**src/rtl/fifo_uart_tx.sv**
```systemverilog
// FIFO consumer drain: pops one byte at a time and sends it as an 8N1 UART frame.
// tx, read_event and busy are decoded from registered state only.
module fifo_uart_tx #(
  parameter int CLKS_PER_BIT = 16,
  parameter int CNT_W        = $clog2(CLKS_PER_BIT)
) (
  input  logic        clk,
  input  logic        rst,
  input  logic        enable,
  input  logic        Q_EMPTY,
  input  logic [7:0]  fifo_data,
  output logic        read_event,
  output logic        tx,
  output logic        busy,
  output logic [15:0] frames_sent
);

  typedef enum logic [2:0] {
    S_IDLE,
    S_POP,
    S_WAIT,
    S_START,
    S_DATA,
    S_STOP
  } state_e;

  localparam logic [CNT_W-1:0] CNT_LAST = CNT_W'(CLKS_PER_BIT - 1);

  state_e        state_q, state_d;
  logic [CNT_W-1:0] cnt_q, cnt_d;
  logic [2:0]    idx_q, idx_d;
  logic [7:0]    shift_q, shift_d;
  logic [15:0]   frames_sent_q, frames_sent_d;
  logic          bit_end;

  assign bit_end = (cnt_q == CNT_LAST);

  always_ff @(posedge clk) begin
    if (!rst) begin
      state_q       <= S_IDLE;
      cnt_q         <= '0;
      idx_q         <= '0;
      shift_q       <= '0;
      frames_sent_q <= '0;
    end else begin
      state_q       <= state_d;
      cnt_q         <= cnt_d;
      idx_q         <= idx_d;
      shift_q       <= shift_d;
      frames_sent_q <= frames_sent_d;
    end
  end

  always_comb begin
    state_d       = state_q;
    cnt_d         = cnt_q;
    idx_d         = idx_q;
    shift_d       = shift_q;
    frames_sent_d = frames_sent_q;
    unique case (state_q)
      S_IDLE: begin
        if (enable && !Q_EMPTY) state_d = S_POP;
      end
      S_POP: begin
        state_d = S_WAIT;
      end
      S_WAIT: begin
        shift_d = fifo_data;
        state_d = S_START;
      end
      S_START: begin
        if (bit_end) begin
          cnt_d   = '0;
          idx_d   = '0;
          state_d = S_DATA;
        end else begin
          cnt_d = cnt_q + 1'b1;
        end
      end
      S_DATA: begin
        if (bit_end) begin
          cnt_d   = '0;
          shift_d = {1'b0, shift_q[7:1]};
          idx_d   = idx_q + 3'd1;
          if (idx_q == 3'd7) state_d = S_STOP;
        end else begin
          cnt_d = cnt_q + 1'b1;
        end
      end
      S_STOP: begin
        if (bit_end) begin
          cnt_d         = '0;
          frames_sent_d = frames_sent_q + 16'd1;
          state_d       = S_IDLE;
        end else begin
          cnt_d = cnt_q + 1'b1;
        end
      end
      default: begin
        cnt_d   = '0;
        state_d = S_IDLE;
      end
    endcase
  end

  always_comb begin
    tx = 1'b1;
    unique case (1'b1)
      (state_q == S_START): tx = 1'b0;
      (state_q == S_DATA):  tx = shift_q[0];
      default:              tx = 1'b1;
    endcase
  end

  assign read_event  = (state_q == S_POP);
  assign busy        = (state_q != S_IDLE);
  assign frames_sent = frames_sent_q;

endmodule
```
**config.mk**
```make
export PLATFORM = asap7
export DESIGN_NAME = fifo_uart_tx
export DESIGN_NICKNAME = d
export VERILOG_FILES = /design/src/rtl/fifo_uart_tx.sv
export SDC_FILE = /design/constraint.sdc
export NUM_CORES = 1
export LEC_CHECK = 0
export BUFFER_PORTS_ARGS = -buffer_cell BUFx2_ASAP7_75t_R
export CAP_MARGIN = 20
export CORE_UTILIZATION = 50
export CORNER = TC
export CTS_BUF_LIST = BUFx8_ASAP7_75t_R
export DETAILED_ROUTE_END_ITERATION = 10
export PLACE_DENSITY = 0.72
export SLEW_MARGIN = 20
export SYNTH_ARGS = -nofsm -noshare
export SYNTH_HDL_FRONTEND = slang
export SYNTH_SLANG_ARGS = --single-unit
```
**constraint.sdc**
```tcl
# times in ps, capacitances in fF
create_clock -name clk -period 300 [get_ports clk]
set_input_delay 15 -clock clk [delete_from_list [all_inputs] [get_ports clk]]
set_output_delay 15 -clock clk [all_outputs]
set_load 1 [all_outputs]
```
**asap7_excerpts/config.mk**
```make
# Excerpt of asap7/config.mk
# The design's config.mk overrides what is set with ?=.
export DONT_USE_CELLS          = *x1p*_ASAP7* *xp*_ASAP7*
export DONT_USE_CELLS          += SDF* ICG*
export IO_PLACER_H             ?= M4
export IO_PLACER_V             ?= M5
export MIN_ROUTING_LAYER       ?= M2
export MIN_CLK_ROUTING_LAYER   ?= M4
export MAX_ROUTING_LAYER       ?= M7
```
**asap7_excerpts/tech.lef**
```lef
# Excerpt of asap7/lef/asap7_tech_1x_201209.lef
LAYER M2
  TYPE ROUTING ;
  DIRECTION HORIZONTAL ;
  WIDTH 0.018 ;
  PITCH 0.045 0.036 ;
END M2
LAYER M3
  TYPE ROUTING ;
  DIRECTION VERTICAL ;
  PITCH 0.036 ;
  WIDTH 0.018 ;
END M3
LAYER M4
  TYPE ROUTING ;
  DIRECTION HORIZONTAL ;
  PITCH 0.048 ;
  WIDTH 0.024 ;
END M4
LAYER M5
  TYPE ROUTING ;
  DIRECTION VERTICAL ;
  PITCH 0.048 ;
  WIDTH 0.024 ;
END M5
LAYER M6
  TYPE ROUTING ;
  DIRECTION HORIZONTAL ;
  PITCH 0.064 ;
  WIDTH 0.032 ;
END M6
LAYER M7
  TYPE ROUTING ;
  DIRECTION VERTICAL ;
  PITCH 0.064 ;
  WIDTH 0.032 ;
  TYPE ROUTING ;
  DIRECTION VERTICAL ;
END M7
# Excerpt of asap7/lef/asap7sc7p5t_28_R_1x_220121a.lef
SITE asap7sc7p5t
  CLASS CORE ;
  SIZE 0.054 BY 0.270 ;
END asap7sc7p5t
```
**asap7_excerpts/setRC.tcl**
```tcl
# Excerpt of asap7/setRC.tcl
# kohm/um and fF/um, for estimates until the routed wires are extracted.
set_layer_rc -layer M2 -resistance 4.62311E-02 -capacitance 1.84542E-01
set_layer_rc -layer M3 -resistance 3.63251E-02 -capacitance 1.53955E-01
set_layer_rc -layer M4 -resistance 2.03083E-02 -capacitance 1.89434E-01
set_layer_rc -layer M5 -resistance 1.93005E-02 -capacitance 1.71593E-01
set_layer_rc -layer M6 -resistance 1.18619E-02 -capacitance 1.76146E-01
set_layer_rc -layer M7 -resistance 1.25311E-02 -capacitance 1.47030E-01
set_wire_rc -signal -resistance 3.23151E-02 -capacitance 1.73323E-01
set_wire_rc -clock -resistance 5.13971E-02 -capacitance 1.44549E-01
```
**asap7_excerpts/cells.lib**
```liberty
/* Parts of the Liberty data used for synthesis and timing (excerpt, values as in the source). It
   holds, for a selection of cell families, the type with the most total area after synthesis of run
   1. It also covers part of the worst setup path after synthesis of run 1. Delay tables are given
   for some arcs of that path, cut to the rows and columns near its slews and loads. Of an arc's
   conditions, only those that set its delay on the path are kept. Units and nominal conditions, the
   same in each file, are given once. Everything else is left out. */
/* asap7/lib/NLDM/asap7sc7p5t_AO_RVT_TT_nldm_211120.lib.gz */
library (asap7sc7p5t_AO_RVT_TT_nldm_211120) {
  delay_model : table_lookup;
  capacitive_load_unit (1,ff);
  leakage_power_unit : "1pW";
  time_unit : "1ps";
  voltage_unit : "1V";
  nom_temperature : 25;
  nom_voltage : 0.7;
  operating_conditions (PVT_0P7V_25C) {
    process : 1;
    temperature : 25;
    voltage : 0.7;
  }
  cell (AO21x1_ASAP7_75t_R) {
    area : 0.08748;
    leakage_power () {
      value : 121.333;
    }
    pin (Y) {
      direction : output;
      function : "(A1 * A2) + (B)";
      max_capacitance : 46.08;
    }
    pin (A1) {
      direction : input;
      capacitance : 0.556025;
      rise_capacitance : 0.556025;
      fall_capacitance : 0.547479;
    }
    pin (A2) {
      direction : input;
      capacitance : 0.57002;
      rise_capacitance : 0.57002;
      fall_capacitance : 0.56961;
    }
    pin (B) {
      direction : input;
      capacitance : 0.570737;
      rise_capacitance : 0.56451;
      fall_capacitance : 0.570737;
    }
  }
}
/* asap7/lib/NLDM/asap7sc7p5t_INVBUF_RVT_TT_nldm_220122.lib.gz */
library (asap7sc7p5t_INVBUF_RVT_TT_nldm_211120) {
  lu_table_template (delay_template_7x7_x1) {
    variable_1 : input_net_transition;
    variable_2 : total_output_net_capacitance;
  }
  cell (BUFx3_ASAP7_75t_R) {
    area : 0.08748;
    pin (Y) {
      direction : output;
      function : "A";
      max_capacitance : 92.16;
      timing () {
        related_pin : "A";
        timing_sense : positive_unate;
        timing_type : combinational;
        cell_fall (delay_template_7x7_x1) {
          index_1 ("10, 20, 40");
          index_2 ("2.88, 5.76");
          values ( \
            "20.5664, 24.3236", \
            "24.2364, 27.9728", \
            "30.5576, 34.4179" \
          );
        }
      }
    }
    pin (A) {
      direction : input;
      capacitance : 0.62959;
      rise_capacitance : 0.62959;
      fall_capacitance : 0.629566;
    }
  }
}
/* asap7/lib/NLDM/asap7sc7p5t_SEQ_RVT_TT_nldm_220123.lib */
library (asap7sc7p5t_SEQ_RVT_TT_nldm_220123) {
  lu_table_template (delay_template_7x7) {
    variable_1 : input_net_transition;
    variable_2 : total_output_net_capacitance;
  }
  cell (DFFHQNx1_ASAP7_75t_R) {
    area : 0.2916;
    leakage_power () {
      value : 229.737;
    }
    pin (QN) {
      direction : output;
      function : "IQN";
      max_capacitance : 46.08;
      timing () {
        related_pin : "CLK";
        timing_sense : non_unate;
        timing_type : rising_edge;
        cell_fall (delay_template_7x7) {
          index_1 ("5, 10");
          index_2 ("2.88, 5.76, 11.52");
          values ( \
            "58.9449, 71.3712, 92.0028", \
            "60.6831, 73.1098, 93.7363" \
          );
        }
      }
    }
    pin (CLK) {
      direction : input;
      capacitance : 0.474736;
      rise_capacitance : 0.474467;
      fall_capacitance : 0.474736;
    }
    pin (D) {
      direction : input;
      capacitance : 0.558822;
      rise_capacitance : 0.558822;
      fall_capacitance : 0.555706;
    }
    ff (IQN,IQNN) {
      clocked_on : "CLK";
      next_state : "!D";
    }
  }
}
/* asap7/lib/NLDM/asap7sc7p5t_SIMPLE_RVT_TT_nldm_211120.lib.gz */
library (asap7sc7p5t_SIMPLE_RVT_TT_nldm_211120) {
  lu_table_template (delay_template_7x7_x1) {
    variable_1 : input_net_transition;
    variable_2 : total_output_net_capacitance;
  }
  cell (AND2x4_ASAP7_75t_R) {
    area : 0.1458;
    pin (Y) {
      direction : output;
      function : "(A * B)";
      max_capacitance : 184.32;
      timing () {
        related_pin : "B";
        timing_sense : positive_unate;
        timing_type : combinational;
        cell_rise (delay_template_7x7_x1) {
          index_1 ("10, 20, 40");
          index_2 ("2.88, 5.76, 11.52");
          values ( \
            "20.1789, 23.7591, 30.0405", \
            "23.3771, 26.9482, 33.2286", \
            "28.2726, 31.9331, 38.3142" \
          );
        }
      }
    }
    pin (A) {
      direction : input;
      capacitance : 1.02282;
      rise_capacitance : 1.02282;
      fall_capacitance : 1.00014;
    }
    pin (B) {
      direction : input;
      capacitance : 0.986417;
      rise_capacitance : 0.98545;
      fall_capacitance : 0.986417;
    }
  }
  cell (NAND2x1_ASAP7_75t_R) {
    area : 0.08748;
    leakage_power () {
      value : 91.2355;
    }
    pin (Y) {
      direction : output;
      function : "(!A) + (!B)";
      max_capacitance : 46.08;
    }
    pin (A) {
      direction : input;
      capacitance : 0.990183;
      rise_capacitance : 0.990183;
      fall_capacitance : 0.953971;
    }
    pin (B) {
      direction : input;
      capacitance : 0.990331;
      rise_capacitance : 0.988843;
      fall_capacitance : 0.990331;
    }
  }
  cell (OR3x1_ASAP7_75t_R) {
    area : 0.08748;
    leakage_power () {
      value : 98.7865;
    }
    pin (Y) {
      direction : output;
      function : "(A) + (B) + (C)";
      max_capacitance : 46.08;
    }
    pin (A) {
      direction : input;
      capacitance : 0.591509;
      rise_capacitance : 0.591509;
      fall_capacitance : 0.589412;
    }
    pin (B) {
      direction : input;
      capacitance : 0.553062;
      rise_capacitance : 0.541743;
      fall_capacitance : 0.553062;
    }
    pin (C) {
      direction : input;
      capacitance : 0.553348;
      rise_capacitance : 0.540973;
      fall_capacitance : 0.553348;
    }
  }
  cell (OR5x1_ASAP7_75t_R) {
    area : 0.11664;
    pin (Y) {
      direction : output;
      function : "(A) + (B) + (C) + (D) + (E)";
      max_capacitance : 46.08;
      timing () {
        related_pin : "B";
        timing_sense : positive_unate;
        timing_type : combinational;
        cell_fall (delay_template_7x7_x1) {
          index_1 ("20, 40, 80");
          index_2 ("0.72, 1.44, 2.88");
          values ( \
            "43.4673, 48.015, 55.2629", \
            "47.8563, 52.3407, 59.5825", \
            "55.5851, 60.2643, 67.7799" \
          );
        }
      }
      timing () {
        related_pin : "E";
        timing_sense : positive_unate;
        timing_type : combinational;
        cell_fall (delay_template_7x7_x1) {
          index_1 ("10, 20, 40");
          index_2 ("0.72, 1.44, 2.88, 5.76");
          values ( \
            "46.5301, 51.051, 58.3369, 70.1981", \
            "48.4148, 52.9409, 60.2208, 72.0801", \
            "51.6454, 56.1852, 63.4548, 75.3126" \
          );
        }
      }
    }
    pin (A) {
      direction : input;
      capacitance : 0.516661;
      rise_capacitance : 0.516661;
      fall_capacitance : 0.515297;
    }
    pin (B) {
      direction : input;
      capacitance : 0.469667;
      rise_capacitance : 0.458156;
      fall_capacitance : 0.469667;
    }
    pin (C) {
      direction : input;
      capacitance : 0.468006;
      rise_capacitance : 0.456165;
      fall_capacitance : 0.468006;
    }
    pin (D) {
      direction : input;
      capacitance : 0.468636;
      rise_capacitance : 0.457041;
      fall_capacitance : 0.468636;
    }
    pin (E) {
      direction : input;
      capacitance : 0.505944;
      rise_capacitance : 0.493509;
      fall_capacitance : 0.505944;
    }
  }
  cell (XNOR2x1_ASAP7_75t_R) {
    area : 0.17496;
    pin (Y) {
      direction : output;
      function : "(A * B) + (!A * !B)";
      max_capacitance : 46.08;
      timing () {
        related_pin : "B";
        timing_sense : negative_unate;
        timing_type : combinational;
        when : "!A";
        cell_rise (delay_template_7x7_x1) {
          index_1 ("10, 20, 40, 80");
          index_2 ("0.72, 1.44");
          values ( \
            "11.5028, 14.4283", \
            "13.9732, 17.0987", \
            "17.5456, 21.2578", \
            "22.6463, 27.2954" \
          );
        }
      }
    }
    pin (A) {
      direction : input;
      capacitance : 1.51956;
      rise_capacitance : 1.48636;
      fall_capacitance : 1.51956;
    }
    pin (B) {
      direction : input;
      capacitance : 1.51635;
      rise_capacitance : 1.50544;
      fall_capacitance : 1.51635;
    }
  }
}
```
# The excerpt's cells in the synthesized netlist of run 1
# synth_cells_by_type
cell_type	count	total_area_um2
DFFHQNx1	34	9.914
OR3x1	18	1.575
AO21x1	17	1.487
NAND2x1	17	1.487
OR5x1	8	0.933
XNOR2x1	5	0.875
AND2x4	1	0.146
BUFx3	1	0.087
other types (13)	112	9.667
all cells	213	26.171

# Slew, load and delay along the worst setup path after synthesis of run 1
# Ideal clock, no wire load.
# synth_path_start
kind	flip-flop to flip-flop
launch_clk_at_ps	0.0
# synth_arcs
cell_type	arc	edge_in_out	in_slew_ps	output_load_fF	arc_delay_ps
DFFHQNx1	CLK -> QN	rise -> fall	0.0	4.47	64.1
OR5x1	B -> Y	fall -> fall	45.0	2.70	59.7
OR5x1	E -> Y	fall -> fall	30.6	0.63	49.6
BUFx3	A -> Y	fall -> fall	15.6	4.65	24.9
OR5x1	E -> Y	fall -> fall	15.1	2.06	55.1
XNOR2x1	B -> Y	fall -> rise	25.9	0.99	16.3
AND2x4	B -> Y	rise -> rise	19.5	0.56	20.3
# synth_capture
arrival_ps	290.0
required_time_ps	285.0
slack_ps	-5.0

==> flow_metrics.py, run 1 <==
metrics = {
    "status": {
        "outcome": "completed",
    },
    "placed_design": {
        "dpl_cell_area_um2": 30.3,
        "gp_congestion": 0.533,
        "port_buffers": 30,
        "dpl_worst_slack_ps": -3.63,
        "hpwl_um": 313,
    },
    "clocking": {
        "clkLatencyLatePin_ps": 47,
        "cts.sinks": 34,
        "path_clk_slew_ps": 15,
        "cts_root_buffer": "BUFx8",
        "clockBufferDepth": 2,
        "numCtsBuffers": 5,
        "cts_tree": "done",
        "h-tree-depth": 2,
        "post-cts-setup-buffers": 0,
    },
    "synthesis": {
        "synth.ff_latch_count": 34,
        "synth_compound_gate_area_share": 0.165,
        "synth_fa_ha_area_frac": 0,
        "synth_xor_area_frac": 0.0641,
        "yosysWarnings": 1,
        "synthDistinctLibCells": 21,
        "yosysSeqAreaShare": 0.379,
        "synth_comb_area_leader": "simple AND/OR/NAND/NOR gates",
        "synth_cells": 213,
        "syn_avg_cell_area_um2": 0.123,
        "synthSimpleGateAreaFrac": 0.314,
        "syn_area_um2": 26.2,
        "syn_nets": 225,
    },
    "grt": {
        "overflow": 0,
        "grt_max_degree": 35,
        "grt_usage": 0.0664,
        "grt_pass1_vias": 1863,
        "grt_pass1_wl_um": 761,
    },
    "sta": {
        "finalSetupViolations": 0,
        "period_needed_ps": 295,
        "skew_ps": 1.96,
        "maxSlewHeadroom": 0.638,
        "max_clock_freq_mhz": 3390,
        "finalHoldViolCount": 0,
        "worst_pin_slew_ps": 116,
        "period_share": 0.982,
        "slew_viol_final": 0,
        "rsz0062_at_grt": "yes",
        "fin_ws_ps": 5.43,
    },
    "critical_path": {
        "cpMostUsedCell": "OR5x1",
        "r2r.worst_path.cells": 5,
        "worstSetupPathType": "flop to flop",
        "cp.arrival_ps": 337,
        "cp_max_fo": 8,
        "critPathLaunchType": "flop",
        "cp_cell_sequence": "OR5x1 > OR5x2 > OR5x1 > XNOR2x1 > AND2x4",
        "crit_required_ps": 343,
        "slowest_stage": "OR5x2",
        "critPathCaptureType": "flop",
        "critPathMaxStageDelay_ps": 68,
    },
    "cells_and_area": {
        "drive_gt1_frac": 0.343,
        "multi_input_area_um2": 14.2,
        "fin_area_um2": 31.7,
        "final_util": 0.629,
        "fillers": 285,
        "finalNetCount": 265,
        "ff_latch_area_um2": 9.91,
        "area_growth_pct": 21.2,
        "antenna_cells": 0,
    },
    "die": {
        "start_util": 0.519,
        "dieArea_um2": 85.3,
        "die_w_um": 9.23,
        "fp-row-count": 26,
        "core-area_um2": 50.4,
        "die_y_um": 9.23,
        "ios": 31,
    },
    "job": {
        "max_cap_violations": 0,
    },
    "drt": {
        "vias_per_cell": 6.37,
        "vias": 1949,
        "drtIter0Drc": 18,
        "drc": 0,
        "routed_wl_um": 436,
        "first_pass_iters": 3,
        "wl_per_cell_um": 1.42,
        "antenna_left": 0,
    },
    "power": {
        "power_density_mw_per_mm2": 10100,
        "total_power_uw": 321,
        "vdd_drop_max_mv": 2.67,
        "p_leak_nw": 31.1,
    },
    "worst_hold_path": {
        "holdPathStages": 3,
        "hold_path_class": "input pin to flop",
    },
}
## critical path, delay by kind of cell (launching register included)
kind          cells  cell delay [ps]
xor+xnor          1               26
flops             1               63
simple gates      4              200
## per-layer routing
| metal | vias to the layer above | routed length (um) | track usage | part of all wire |
|---|---|---|---|---|
| M7 | - | 0 | 0 | 0 |
| M6 | 0 | 0 | 0 | 0 |
| M5 | 0 | 11 | 0.0194 | 0.025 |
| M4 | 16 | 32 | 0.0271 | 0.073 |
| M3 | 82 | 212 | 0.130 | 0.49 |
| M2 | 1053 | 179 | 0.146 | 0.41 |
| M1 | 798 | - | - | - |
## Yosys cell counts
| cell type | number | area, um2 |
|---|---|---|
| NOR2x1 | 13 | 1.14 |
| OA211x2 | 10 | 1.17 |
| OR2x2 | 1 | 0.0875 |
| OR3x1 | 18 | 1.57 |
| AND2x2 | 10 | 0.875 |
| BUFx3 | 1 | 0.0875 |
| XNOR2x1 | 5 | 0.875 |
| BUFx2 | 11 | 0.802 |
| AO21x1 | 17 | 1.49 |
| AOI21x1 | 3 | 0.350 |
| OA21x2 | 5 | 0.510 |
| XNOR2x2 | 5 | 0.802 |
| DFFHQNx1 | 34 | 9.91 |
| AND3x1 | 11 | 0.962 |
| OR5x1 | 8 | 0.933 |
| OAI21x1 | 7 | 0.816 |
| AND2x4 | 1 | 0.146 |
| AND4x1 | 4 | 0.408 |
| OR4x1 | 6 | 0.612 |
| INVx1 | 26 | 1.14 |
| NAND2x1 | 17 | 1.49 |
## stage by stage
stage	hold slack [ps]	cells	setup TNS, ps
after global routing	18.2	306	-1.58
after floorplan	31.3	213	-0.0349
after global placement	51.8	298	-0.0190
final	17.9	306	0
after CTS	18.3	306	0
after detailed placement	53.0	298	-3.63
## placed cells by master (no fill, tap or decap), drive strengths merged
cell type	n
OA21	5
NOR2	13
OAI21	7
BUF	53
NAND2	17
AND4	4
INV	26
DFFHQN	34
AO21	17
AND2	11
OR4	6
AOI21	3
OA211	10
OR2	1
OR5	8
AND3	11
XNOR2	10
OR3	18
## layout make-up
type                    instances  area share
multi-input cells             141       0.449
flip-flops and latches         34       0.312
repair buffers                 45       0.110
well taps                      52      0.0478
clock buffers                   8      0.0441
inverters                      26      0.0363
## registers in the layout, indices dropped and copies added, names as in the netlist
signal       count
cnt_q            4
idx_q            3
frames_sent     16
shift_q          8
state_q          3
## path summary, 6_finish.rpt
path | start | endpoint | slack (ps)
hold / removal | fifo_data[3] | shift_q[3] | 18
setup / recovery | cnt_q[2] | frames_sent[12] | 5
hold reg to reg | idx_q[2] | idx_q[2] | 53
setup reg to reg | cnt_q[2] | frames_sent[12] | 5
## report_power, final
part           leakage (nW)  internal (mW)  switching [mW]
clock                  1.91         0.0899          0.0475
combinational          21.7         0.0179          0.0195
sequential             7.49          0.143         0.00381
total                  31.1          0.251          0.0709
## kinds of logic after synthesis
kind of cell | count (synthesis)
compound gates | 42
simple gates | 89
flops | 34
buf+inv | 38
xor+xnor | 10
## repair_timing
action,in CTS,in global routing
resized for setup,0,2
pin swaps,1,0
hold buffers,0,0
setup endpoints to repair,1,2
Note: power is estimated with default switching activity, not from simulation.
==> inputs of run 2 (changes only) <==
--- a/config.mk
+++ b/config.mk
@@ -12,6 +12,7 @@
 export CTS_BUF_LIST = BUFx8_ASAP7_75t_R
 export DETAILED_ROUTE_END_ITERATION = 10
 export PLACE_DENSITY = 0.72
+export SETUP_SLACK_MARGIN = 50.0
 export SLEW_MARGIN = 20
 export SYNTH_ARGS = -nofsm -noshare
 export SYNTH_HDL_FRONTEND = slang
==> flow_metrics.py, run 2 (synthesis results as in run 1) <==
metrics = {
    "status": {
        "outcome": "completed",
    },
    "worst_hold_path": {
        "hold_path_class": "input pin to flop",
        "worstHoldEndpoint": "shift_q[2]",
        "min-delay-start": "fifo_data[2]",
        "holdPathStages": 3,
    },
    "drt": {
        "first_pass_iters": 4,
        "antenna_left": 0,
        "drc": 0,
        "wl_per_cell_um": 1.49,
        "vias_per_cell": 6.26,
        "drtIter0Drc": 28,
        "routed_wl_um": 494,
        "vias": 2077,
    },
    "clocking": {
        "ctsHoldBuffers": 0,
        "cts_tree": "done",
        "cts.sinks": 34,
        "numCtsBuffers": 5,
        "cts_root_buffer": "BUFx8",
        "clockBufferDepth": 2,
        "path_clk_slew_ps": 14,
        "clkLatencyLatePin_ps": 47,
        "h-tree-depth": 2,
    },
    "die": {
        "start_util": 0.519,
        "ios": 31,
        "dieArea_um2": 85.3,
        "fp-row-count": 26,
        "core-area_um2": 50.4,
        "die_w_um": 9.23,
        "die_y_um": 9.23,
    },
    "cells_and_area": {
        "final_util": 0.691,
        "final_cell_mix": "BUFx3 (36), DFFHQNx1 (34), BUFx2 (29)",
        "finalNetCount": 293,
        "largest_reg_flops": 16,
        "final_common_cell": "BUFx3",
        "instances_no_fill": 332,
        "antenna_cells": 0,
        "drive_gt1_frac": 0.414,
        "fin_area_um2": 34.8,
        "fillers": 264,
        "area_growth_pct": 33.1,
    },
    "grt": {
        "overflow": 0,
        "use_m3": 0.143,
        "grt.busiest_layer": "M2",
        "grt_pass1_vias": 1953,
        "grt_usage": 0.0728,
        "use_m4": 0.0243,
        "grt_max_degree": 35,
        "grt_pass1_wl_um": 817,
        "m2_usage": 0.156,
    },
    "critical_path": {
        "crit_required_ps": 343,
        "r2r_start": "cnt_q[3]",
        "r2r_end": "frames_sent[12]",
        "worst-r2r-setup-slack_ps": 13,
        "critPathCaptureType": "flop",
        "cpMostUsedCell": "OR5x1",
        "crit_buf_inv": 0,
        "r2r.worst_path.cells": 5,
        "cp_cell_sequence": "OR5x1 > OR5x1 > OR5x1 > XNOR2x1 > AND2x4",
        "cp.arrival_ps": 330,
        "cp_max_fo": 8,
        "slowest_stage": "OR5x1",
        "critPathMaxStageDelay_ps": 70,
        "critPathLaunchType": "flop",
        "critPathTopFamily": "simple AND/OR/NAND/NOR gates",
        "worstSetupPathType": "flop to flop",
    },
    "placed_design": {
        "hpwl_um": 315,
        "dpl_cell_area_um2": 30.3,
        "dpl_worst_slack_ps": 0.888,
        "dp_cells": 298,
        "gp_congestion": 0.520,
        "port_buffers": 30,
    },
    "job": {
        "max_cap_violations": 0,
    },
    "sta": {
        "period_needed_ps": 287,
        "fin_tns_setup_ps": 0,
        "slew_viol_final": 0,
        "finalSetupViolations": 0,
        "fin_ws_ps": 13.2,
        "maxSlewHeadroom": 0.624,
        "period_share": 0.956,
        "whs_ps": 19.0,
        "rsz0062_at_grt": "yes",
        "worst_pin_slew_ps": 120,
        "skew_ps": 2.06,
        "finalHoldViolCount": 0,
        "max_clock_freq_mhz": 3490,
    },
    "power": {
        "power_density_mw_per_mm2": 8940,
        "total_power_uw": 312,
        "p_leak_nw": 38.4,
        "vdd_drop_max_mv": 2.50,
    },
}
==> run 2: repair_timing <==
item / in CTS / in global routing
resized for setup: 12 / 11
setup buffers: 17 / 10
endpoints found under the setup margin: 21 / 27
pin swaps: 15 / 16
gates cloned: 1 / 0
endpoints found under the hold margin: 0 / 0
==> run 2: layer usage <==
layer | wire length (um) | part of all wire | vias to the layer above
M1 | - | - | 854
M2 | 192 | 0.39 | 1089
M3 | 246 | 0.50 | 115
M4 | 40 | 0.081 | 19
M5 | 15 | 0.030 | 0
M6 | 0 | 0 | 0
M7 | 0 | 0 | -
==> run 2: worst min-delay path: stages <==
cell and delay, ps:
BUFx2 15, AO21x1 19, OA211x2 30
==> run 2: worst max path at each step <==
stage | slack [ps] | start | cells after the start | end
after floorplan | 2 | frames_sent[1] | 6 | frames_sent[14]
after global placement | 5 | frames_sent[0] | 5 | frames_sent[12]
after detailed placement | 0.9 | frames_sent[0] | 5 | frames_sent[12]
after CTS | 13 | frames_sent[2] | 5 | frames_sent[12]
after global routing | 8 | cnt_q[3] | 5 | frames_sent[12]
final | 13 | cnt_q[3] | 5 | frames_sent[12]
==> run 2: report_power, final <==
part / internal [mW] / total (mW) / switching [mW]
clock network: 0.0678 / 0.112 / 0.0443
registers: 0.143 / 0.147 / 0.00399
logic: 0.0287 / 0.0525 / 0.0237
total: 0.239 / 0.312 / 0.0720
==> run 2: final cells by class <==
cell class | count | area [um2] | area share
Multi-Input combinational cell | 142 | 14.5 | 0.417
Tap cell | 52 | 1.52 | 0.0435
Timing Repair Buffer | 72 | 6.63 | 0.190
Sequential cell | 34 | 9.91 | 0.285
Inverter | 26 | 1.21 | 0.0347
Clock buffer | 6 | 1.05 | 0.0301
